**config.mk**
```make
export PLATFORM = ihp-sg13g2
export DESIGN_NAME = adder_cla_4bit
export DESIGN_NICKNAME = d
export VERILOG_FILES = /design/src/rtl/adder_cla_4bit_pkg.sv /design/src/rtl/adder_cla_4bit_cla_unit_4.sv /design/src/rtl/adder_cla_4bit.sv
export SDC_FILE = /design/constraint.sdc
export NUM_CORES = 1
export LEC_CHECK = 0
export ABC_AREA = 0
export CAP_MARGIN = 0
export CORE_AREA = 25 25 88 91
export CTS_CLUSTER_SIZE = 7
export DETAILED_ROUTE_END_ITERATION = 7
export DIE_AREA = 0 0 113 116
export DONT_BUFFER_PORTS = 1
export GPL_TIMING_DRIVEN = 0
export PLACE_DENSITY = 0.36
export SLEW_MARGIN = 30
export SYNTH_ARGS = -nofsm -noshare
export SYNTH_HDL_FRONTEND = slang
export SYNTH_SLANG_ARGS = --single-unit
```
**constraint.sdc**
```tcl
create_clock -name clk -period 0.9 [get_ports clk]
set_input_delay 0.225 -clock clk [delete_from_list [all_inputs] [get_ports clk]]
set_output_delay 0.225 -clock clk [all_outputs]
set_load 0.03 [all_outputs]
```
**src/rtl/adder_cla_4bit_pkg.sv**
```systemverilog
// rtl/adder_cla_4bit_pkg.sv - shared width, nibble type and result record for the 4-bit CLA adder
// The result record carries ovf only when ADDER_CLA_OVF_EN is defined.
package adder_cla_4bit_pkg;

    localparam int ADDER_WIDTH = 4;

    // Bit 0 is the MSB, bit 3 the LSB.
    typedef logic [0:ADDER_WIDTH-1] nibble_t;

    typedef struct packed {
        nibble_t s;
        logic    out_c;
        logic    p_out;
        logic    g_out;
        logic    valid;
`ifdef ADDER_CLA_OVF_EN
        logic    ovf;
`endif
    } result_t;

endpackage

```
**src/rtl/adder_cla_4bit_cla_unit_4.sv**
```systemverilog
// rtl/adder_cla_4bit_cla_unit_4.sv - 4-bit carry-lookahead unit (cla_unit_4)
// Every carry is a flat sum of products of g, p and inC; there is no ripple chain.
module cla_unit_4
    import adder_cla_4bit_pkg::*;
(
    input  nibble_t p,
    input  nibble_t g,
    input  logic    inC,
    output nibble_t c,
    output logic    outC,
    output logic    pOut,
    output logic    gOut
);

    always_comb begin
        c[3] = inC;
        c[2] = g[3] | (p[3] & inC);
        c[1] = g[2] | (p[2] & g[3]) | (p[2] & p[3] & inC);
        c[0] = g[1] | (p[1] & g[2]) | (p[1] & p[2] & g[3]) | (p[1] & p[2] & p[3] & inC);
    end

    assign gOut = g[0] | (p[0] & g[1]) | (p[0] & p[1] & g[2]) | (p[0] & p[1] & p[2] & g[3]);
    assign pOut = &p;
    assign outC = g[0] | (p[0] & c[0]);

endmodule

```
**src/rtl/adder_cla_4bit.sv**
```systemverilog
// rtl/adder_cla_4bit.sv - 4-bit carry-lookahead adder with optional output register (REG_OUT)
// Defining ADDER_CLA_OVF_EN adds the signed-overflow output ovf.
module adder_cla_4bit
    import adder_cla_4bit_pkg::*;
#(
    parameter bit REG_OUT = 1'b1
) (
    input  logic    clk,
    input  logic    rst,
    input  nibble_t a,
    input  nibble_t b,
    input  logic    inC,
    input  logic    inValid,
    output nibble_t s,
    output logic    outC,
    output logic    outValid,
    output logic    pOut,
`ifdef ADDER_CLA_OVF_EN
    output logic    ovf,
`endif
    output logic    gOut
);

    nibble_t p;
    nibble_t g;
    nibble_t c;
    logic    cla_out_c;
    logic    cla_p_out;
    logic    cla_g_out;
    result_t res_d;
    result_t res_q;

    assign p = a ^ b;
    assign g = a & b;

    cla_unit_4 u_cla (
        .p    (p),
        .g    (g),
        .inC  (inC),
        .c    (c),
        .outC (cla_out_c),
        .pOut (cla_p_out),
        .gOut (cla_g_out)
    );

    always_comb begin
        res_d       = '0;
        res_d.s     = p ^ c;
        res_d.out_c = cla_out_c;
        res_d.p_out = cla_p_out;
        res_d.g_out = cla_g_out;
        res_d.valid = inValid;
`ifdef ADDER_CLA_OVF_EN
        // Carry into the MSB differing from carry out of it marks two's-complement overflow.
        res_d.ovf   = c[0] ^ cla_out_c;
`endif
    end

    generate
        if (REG_OUT) begin : g_reg
            always_ff @(posedge clk or negedge rst) begin
                if (!rst) begin
                    res_q <= '0;
                end else begin
                    res_q <= res_d;
                end
            end
        end else begin : g_comb
            assign res_q = res_d;
        end
    endgenerate

    assign s        = res_q.s;
    assign outC     = res_q.out_c;
    assign pOut     = res_q.p_out;
    assign gOut     = res_q.g_out;
    assign outValid = res_q.valid;
`ifdef ADDER_CLA_OVF_EN
    assign ovf      = res_q.ovf;
`endif

endmodule

```
==> run_results.csv, run 1 <==
group,metric,value,unit
timing,fmax,1370,MHz
synthesis,syn-num-nets,52,
timing,hold_violations,0,
critical_path,worstSetupPathType,"in2reg",
drt,metal2_length,812,um
timing,drv_fanout,0,
global_route,antenna_found_initial,0,
synthesis,ys_seq_area_share,54.1,%
synthesis,synth_top_area_share,54.1,%
critical_path,crit_end,"outC$_DFF_PN0_",
placed_design,hpwlAfterDp,1.34,mm
timing,fin_crit_sh,81.2,%
timing,maxSlewHeadroom,92.2,%
drt,totalWireLength,1.53,mm
clock_network,clock_sinks,8,
clock_network,clockBufferDepth,2,
critical_path,critPathLaunchType,"primary input",
timing,rsz0062_at_grt,"false",
power,combPwrFrac,7.5,%
timing,tns,0,ps
synthesis,syn-mean-instance-area,18.1,um^2
critical_path,required,930,ps
layout,syn_to_final_growth,3.76,%
synthesis,synth_top_area_cell,"dfrbpq_1",
drt,antenna_left,0,
clock_network,cts.clk_slew.worst_paths,40,ps
drt,num_vias,289,
global_route,overflow,0,
critical_path,cp_num_buf_inv,0,
power,total_power,777,uW
drt,first_pass_iters,2,
die,coreArea,4010,um^2
min_path,hp-class,"in2reg",
layout,utilization,18.7,%
critical_path,path_depth,4,
synthesis,synth_common_cells,"8 x dfrbpq_1, 8 x xnor2_1, 5 x o21ai_1, 4 x a21oi_1",
synthesis,synthFlopType,"dfrbpq_1",
timing,setup_ws,169,ps
synthesis,postSynthRegisterBits,8,
power,p_per_area,1030,nW/um^2
layout,fillers,290,
drt,metal4WireLength,2,um
drt,drc,0,
layout,num_antenna_cells,0,
placed_design,port-buffer-count,0,
critical_path,startpoint,"b[0]",
global_route,grt_pass1_wl,2.14,mm
power,switching_share,19.6,%
clock_network,hold_buffers,0,
layout,multi_input_area,321,um^2
drt,avgRoutedWirePerCell,35.6,um
power,p_sw,152,uW
timing,maxSlewViolCount,0,
synthesis,syn-cell-area,724,um^2
timing,worstMarginPinSlew,196,ps
layout,drive_gt1_share,6.98,%
critical_path,crit_fanout,5,
drt,vias_per_cell,6.72,
critical_path,slowest_stage,"o21ai_1",
job,maxCapViolCount,0,
die,fp-row-count,17,
critical_path,crit_arrival,760,ps
die,dieArea,13100,um^2
clock_network,cts_root_buf,"buf_2",
placed_design,place.gp.congestion,0.496,
drt,drtIter0Drc,15,
power,power_leakage,0.206,uW
timing,hold_ws,101,ps
critical_path,cpPeakStageDelay,170,ps
status,status,"finished clean",
clock_network,post-cts-setup-buffer-count,0,
synthesis,yosys-top-cells-area,"dfrbpq_1 54%, xnor2_1 16%, o21ai_1 6.3%",
critical_path,crit_family,"compound AO/OA/AOI/OAI gates",
global_route,grt_pass1_vias,310,
critical_path,cp-end-kind,"register",
synthesis,yosys_warnings,1,
placed_design,dpl_worst_slack,13.3,ps
power,p_int,625,uW
global_route,grt_max_degree,9,
die,nWellTaps,0,
clock_network,htreeDepth,1,
power,pwr-share-seq,75.2,%
drt,dr_wl_metal3,714,um
global_route,grt_usage,1.68,%
synthesis,synth_cells,40,
power,pwr-share-clk,17.3,%
power,ir_drop,0.432,mV
layout,regArea,392,um^2
die,die_w,113,um
die,die_y,116,um
clock_network,cts-buffers-inserted,3,
critical_path,path_cells,"o21ai_1 -> a21oi_1 -> o21ai_1 -> a21oi_1",
die,start_util,18.1,%
die,ioPinCount,20,
timing,setup_violations,0,
clock_network,cts_resized,0,
synthesis,ys_types,12,
layout,final_nets,57,
timing,min_period,731,ps
clock_network,cts_tree,"built",
==> state kept, by name (all words and copies together), names as in the netlist <==
register and cells:
pOut 1, gOut 1, s 4, outValid 1, outC 1
==> final cells by class <==
| cell class | instances | share of cell area (%) |
|---|---|---|
| flip-flops and latches | 8 | 52.2 |
| multi-input cells | 30 | 42.8 |
| clock buffers | 3 | 3.62 |
| inverters | 2 | 1.45 |
==> cell usage in the layout, fill, tap and decap left out <==
cell type and count:
nor2_1 2, inv_1 2, dfrbpq_1 8, a22oi_1 3
a21o_1 2, nor4_1 1, a21oi_1 4, and2_1 1
xnor2_1 8, nand2_1 3, nor3_1 1, o21ai_1 5
buf_2 3
==> power by group through the flow <==
| stage | Combinational [uW] | Clock (uW) | Sequential (uW) |
|---|---|---|---|
| global placement | 58.2 | 0 | 593 |
| detailed placement | 58.5 | 0 | 593 |
| CTS | 58.8 | 138 | 587 |
| finish | 58.2 | 134 | 584 |
| floorplan | 49.3 | 0 | 584 |
| global route | 65.8 | 156 | 589 |
==> metrics by stage <==
step / instances / area (um^2)
after detailed placement: 40 / 724
after global placement: 40 / 724
final: 43 / 751
after floorplan: 40 / 724
after global routing: 43 / 751
after CTS: 43 / 751
==> kinds of logic (layout without fill, tap and decap cells) <==
family	Yosys count	in the layout	synth area share (%)
AO/OA/AOI/OAI	14	14	19.3
buffers and inverters	2	5	1.50
XOR/XNOR	8	8	16.0
flip-flops	8	8	54.1
AND/OR/NAND/NOR	8	8	9.02
==> layer usage <==
layer | part of all wire [%] | vias up | track usage (%)
Metal1 | - | 152 | -
Metal2 | 53 | 135 | 3.97
Metal3 | 47 | 2 | 2.83
Metal4 | 0.13 | 0 | 0
Metal5 | 0 | - | 0
==> worst min-delay path by stage <==
stage             from                 end  slack, ps  cells after the start
2_1_floorplan  inValid  outValid$_DFF_PN0_        260                      0
6_report       inValid  outValid$_DFF_PN0_        100                      0
3_3_place_gp   inValid  outValid$_DFF_PN0_        260                      0
4_1_cts        inValid  outValid$_DFF_PN0_        100                      0
5_1_grt        inValid  outValid$_DFF_PN0_         80                      0
3_5_place_dp   inValid  outValid$_DFF_PN0_        260                      0
(Power assumes the default switching activity.)
==> inputs of run 2 (changes only) <==
--- a/config.mk
+++ b/config.mk
@@ -5,7 +5,7 @@
 export SDC_FILE = /design/constraint.sdc
 export NUM_CORES = 1
 export LEC_CHECK = 0
-export ABC_AREA = 0
+export ABC_AREA = 1
 export CAP_MARGIN = 0
 export CORE_AREA = 25 25 88 91
 export CTS_CLUSTER_SIZE = 7
@@ -13,7 +13,7 @@
 export DIE_AREA = 0 0 113 116
 export DONT_BUFFER_PORTS = 1
 export GPL_TIMING_DRIVEN = 0
-export PLACE_DENSITY = 0.36
+export PLACE_DENSITY = 0.37
 export SLEW_MARGIN = 30
 export SYNTH_ARGS = -nofsm -noshare
 export SYNTH_HDL_FRONTEND = slang
==> constraint.sdc (replaced) <==
create_clock -name clk -period 0.8 [get_ports clk]
set_input_delay 0.2 -clock clk [delete_from_list [all_inputs] [get_ports clk]]
set_output_delay 0.2 -clock clk [all_outputs]
set_load 0.03 [all_outputs]
==> run 2 against run 1 <==
Effect of this change: core utilization rose by 0.14 points; synthesized cell count up 15%; total power up 11%; final cell count is 14% higher; critical endpoint is now s[2]$_DFF_PN0_.
==> run_results.csv, run 2 <==
group,metric,value,unit
drt,avgRoutedWirePerCell,28.3,um
placed_design,hpwlAfterDp,1.25,mm
drt,drtIter0Drc,11,
die,fp-row-count,17,
timing,maxSlewViolCount,0,
layout,final_nets,63,
placed_design,dp.cells,46,
power,power_leakage,0.203,uW
timing,rsz0062_at_grt,"false",
critical_path,cp-end-kind,"register",
layout,syn_to_final_growth,3.73,%
die,nWellTaps,0,
critical_path,required,820,ps
timing,tns,0,ps
drt,drc,0,
critical_path,slowest_stage,"nor2b_2",
layout,design_area,757,um^2
layout,final_cell_count_no_fill,49,
clock_network,cts_tree,"built",
timing,worstMarginPinSlew,146,ps
synthesis,synth_cells,46,
synthesis,syn-mean-instance-area,15.9,um^2
drt,first_pass_iters,3,
clock_network,clockBufferDepth,2,
critical_path,worstSetupPathType,"in2reg",
placed_design,placed_area,729,um^2
power,pwr-share-clk,17.4,%
clock_network,htreeDepth,1,
power,pwr-share-seq,74.7,%
synthesis,syn-cell-area,729,um^2
clock_network,cts-buffers-inserted,3,
power,p_sw,169,uW
synthesis,ys_types,13,
clock_network,cts_resized,0,
synthesis,synth_top_area_share,53.7,%
clock_network,cts_root_buf,"buf_2",
min_path,worstHoldStart,"inValid",
critical_path,cp_common_cell,"nand2_2",
drt,totalWireLength,1.39,mm
layout,num_antenna_cells,0,
power,total_power,859,uW
placed_design,place.gp.congestion,0.512,
critical_path,critPathLaunchType,"primary input",
die,ioPinCount,20,
synthesis,yosys-top-cells-area,"dfrbpq_1 54%, nand2_1 9.0%, nand2_2 6.0%",
critical_path,crit_arrival,640,ps
global_route,grt_pass1_vias,292,
synthesis,yosysMostFrequentCell,"nand2_1",
critical_path,path_cells,"nand2_2 -> nor2b_2 -> nand2_2 -> o21ai_1 -> xnor2_1",
global_route,antenna_found_initial,0,
synthesis,yosys_warnings,1,
clock_network,post-cts-setup-buffer-count,0,
layout,utilization,18.9,%
global_route,grt_usage,1.53,%
drt,num_vias,266,
placed_design,port-buffer-count,0,
critical_path,cpPeakStageDelay,130,ps
power,p_per_area,1140,nW/um^2
global_route,grt_pass1_wl,2.02,mm
timing,maxSlewHeadroom,94.2,%
power,p_int,690,uW
min_path,hp-class,"in2reg",
layout,mostFrequentLayoutCells,"9 x nand2_1, 8 x dfrbpq_1, 5 x inv_1, 5 x nor2_1, 4 x nand2_2",
min_path,hold_depth,0,
clock_network,hold_buffers,0,
layout,fillers,300,
drt,antenna_left,0,
power,ir_drop,1.04,mV
clock_network,clock_sinks,8,
synthesis,synth_common_cells,"9 x nand2_1, 8 x dfrbpq_1, 5 x inv_1, 5 x nor2_1, 4 x nand2_2",
timing,min_period,620,ps
timing,drv_fanout,0,
synthesis,postSynthRegisterBits,8,
die,start_util,18.2,%
synthesis,ys_seq_area_share,53.7,%
layout,largest_register_ff_count,4,
die,dieArea,13100,um^2
synthesis,synthFlopType,"dfrbpq_1",
synthesis,syn-num-nets,58,
critical_path,crit_fanout,3,
global_route,grt_max_degree,9,
timing,hold_violations,0,
clock_network,cts.clk_slew.worst_paths,40,ps
layout,layout_commonest_cell,"nand2_1",
layout,drive_gt1_share,22.4,%
drt,vias_per_cell,5.43,
status,status,"finished clean",
power,combPwrFrac,7.9,%
min_path,hold-path-endpoint,"outValid$_DFF_PN0_",
die,die_w,113,um
job,maxCapViolCount,0,
timing,setup_violations,0,
timing,fin_crit_sh,77.5,%
die,die_y,116,um
die,coreArea,4010,um^2
power,switching_share,19.6,%
synthesis,synth_top_area_cell,"dfrbpq_1",
global_route,overflow,0,
timing,fmax,1610,MHz
-- run 2: cell types whose count changed after synthesis, moves of 2 or more --
cell and delta:
a21oi_1 -4, a22oi_1 -3, inv_1 +3, nand2_1 +6, nand2_2 +4, nand3_1 +3
nor2_1 +3, nor2_2 +3, o21ai_1 -2, xnor2_1 -6
-- run 2: critical path: cells and delay by family --
family,cells,cell delay (ps)
and+or+nand+nor,3,230
AOI/OAI and AO/OA,1,100
xor gates and xnor gates,1,100
-- run 2: cell type report --
type                            instances  area [um^2]  area share, %
Multi-Input combinational cell         33          310           41.0
Inverter                                5         27.2           3.60
Clock buffer                            3         27.2           3.60
Sequential cell                         8          392           51.8
-- run 2: cell families (layout without fill, tap and decap cells) --
kind of cell           count (synthesis)  after routing  synth area share (%)
AO/OA/AOI/OAI                          4              4                  5.47
flip-flops                             8              8                  53.7
AND/OR/NAND/NOR                       26             26                  31.1
XOR/XNOR                               3              3                  5.97
buffers and inverters                  5              8                  3.73
-- run 2: power by group through the flow --
| stage | Clock, uW | Sequential [uW] | Combinational [uW] |
|---|---|---|---|
| final | 149 | 642 | 68.2 |
| after global routing | 171 | 647 | 79.2 |
| after CTS | 156 | 645 | 70.0 |
| after detailed placement | 0 | 651 | 69.9 |
| after floorplan | 0 | 642 | 58.9 |
| after global placement | 0 | 651 | 69.4 |
-- run 2: how the worst max path moves through the flow --
stage	start	endpoint	slack [ps]	cells after the start
6_report	b[1]	s[2]$_DFF_PN0_	180	5
3_3_place_gp	inC	s[3]$_DFF_PN0_	10	7
3_5_place_dp	inC	s[3]$_DFF_PN0_	10	7
2_1_floorplan	b[1]	s[2]$_DFF_PN0_	70	5
5_1_grt	inC	s[3]$_DFF_PN0_	100	7
4_1_cts	outC$_DFF_PN0_	outC	170	0
-- run 2: metrics by stage --
step	hold WS (ps)	setup WS, ps
after floorplan	232	69.2
final	75.8	180
after detailed placement	233	10.8
after global placement	233	13.1
after global routing	60.0	103
after CTS	70.0	173
-- run 2: metal layers --
metal	global-route usage (%)	routed length, um	vias to the layer above
Metal1	-	-	154
Metal2	3.31	598	112
Metal3	2.86	789	0
Metal4	0	0	0
Metal5	0	0	-
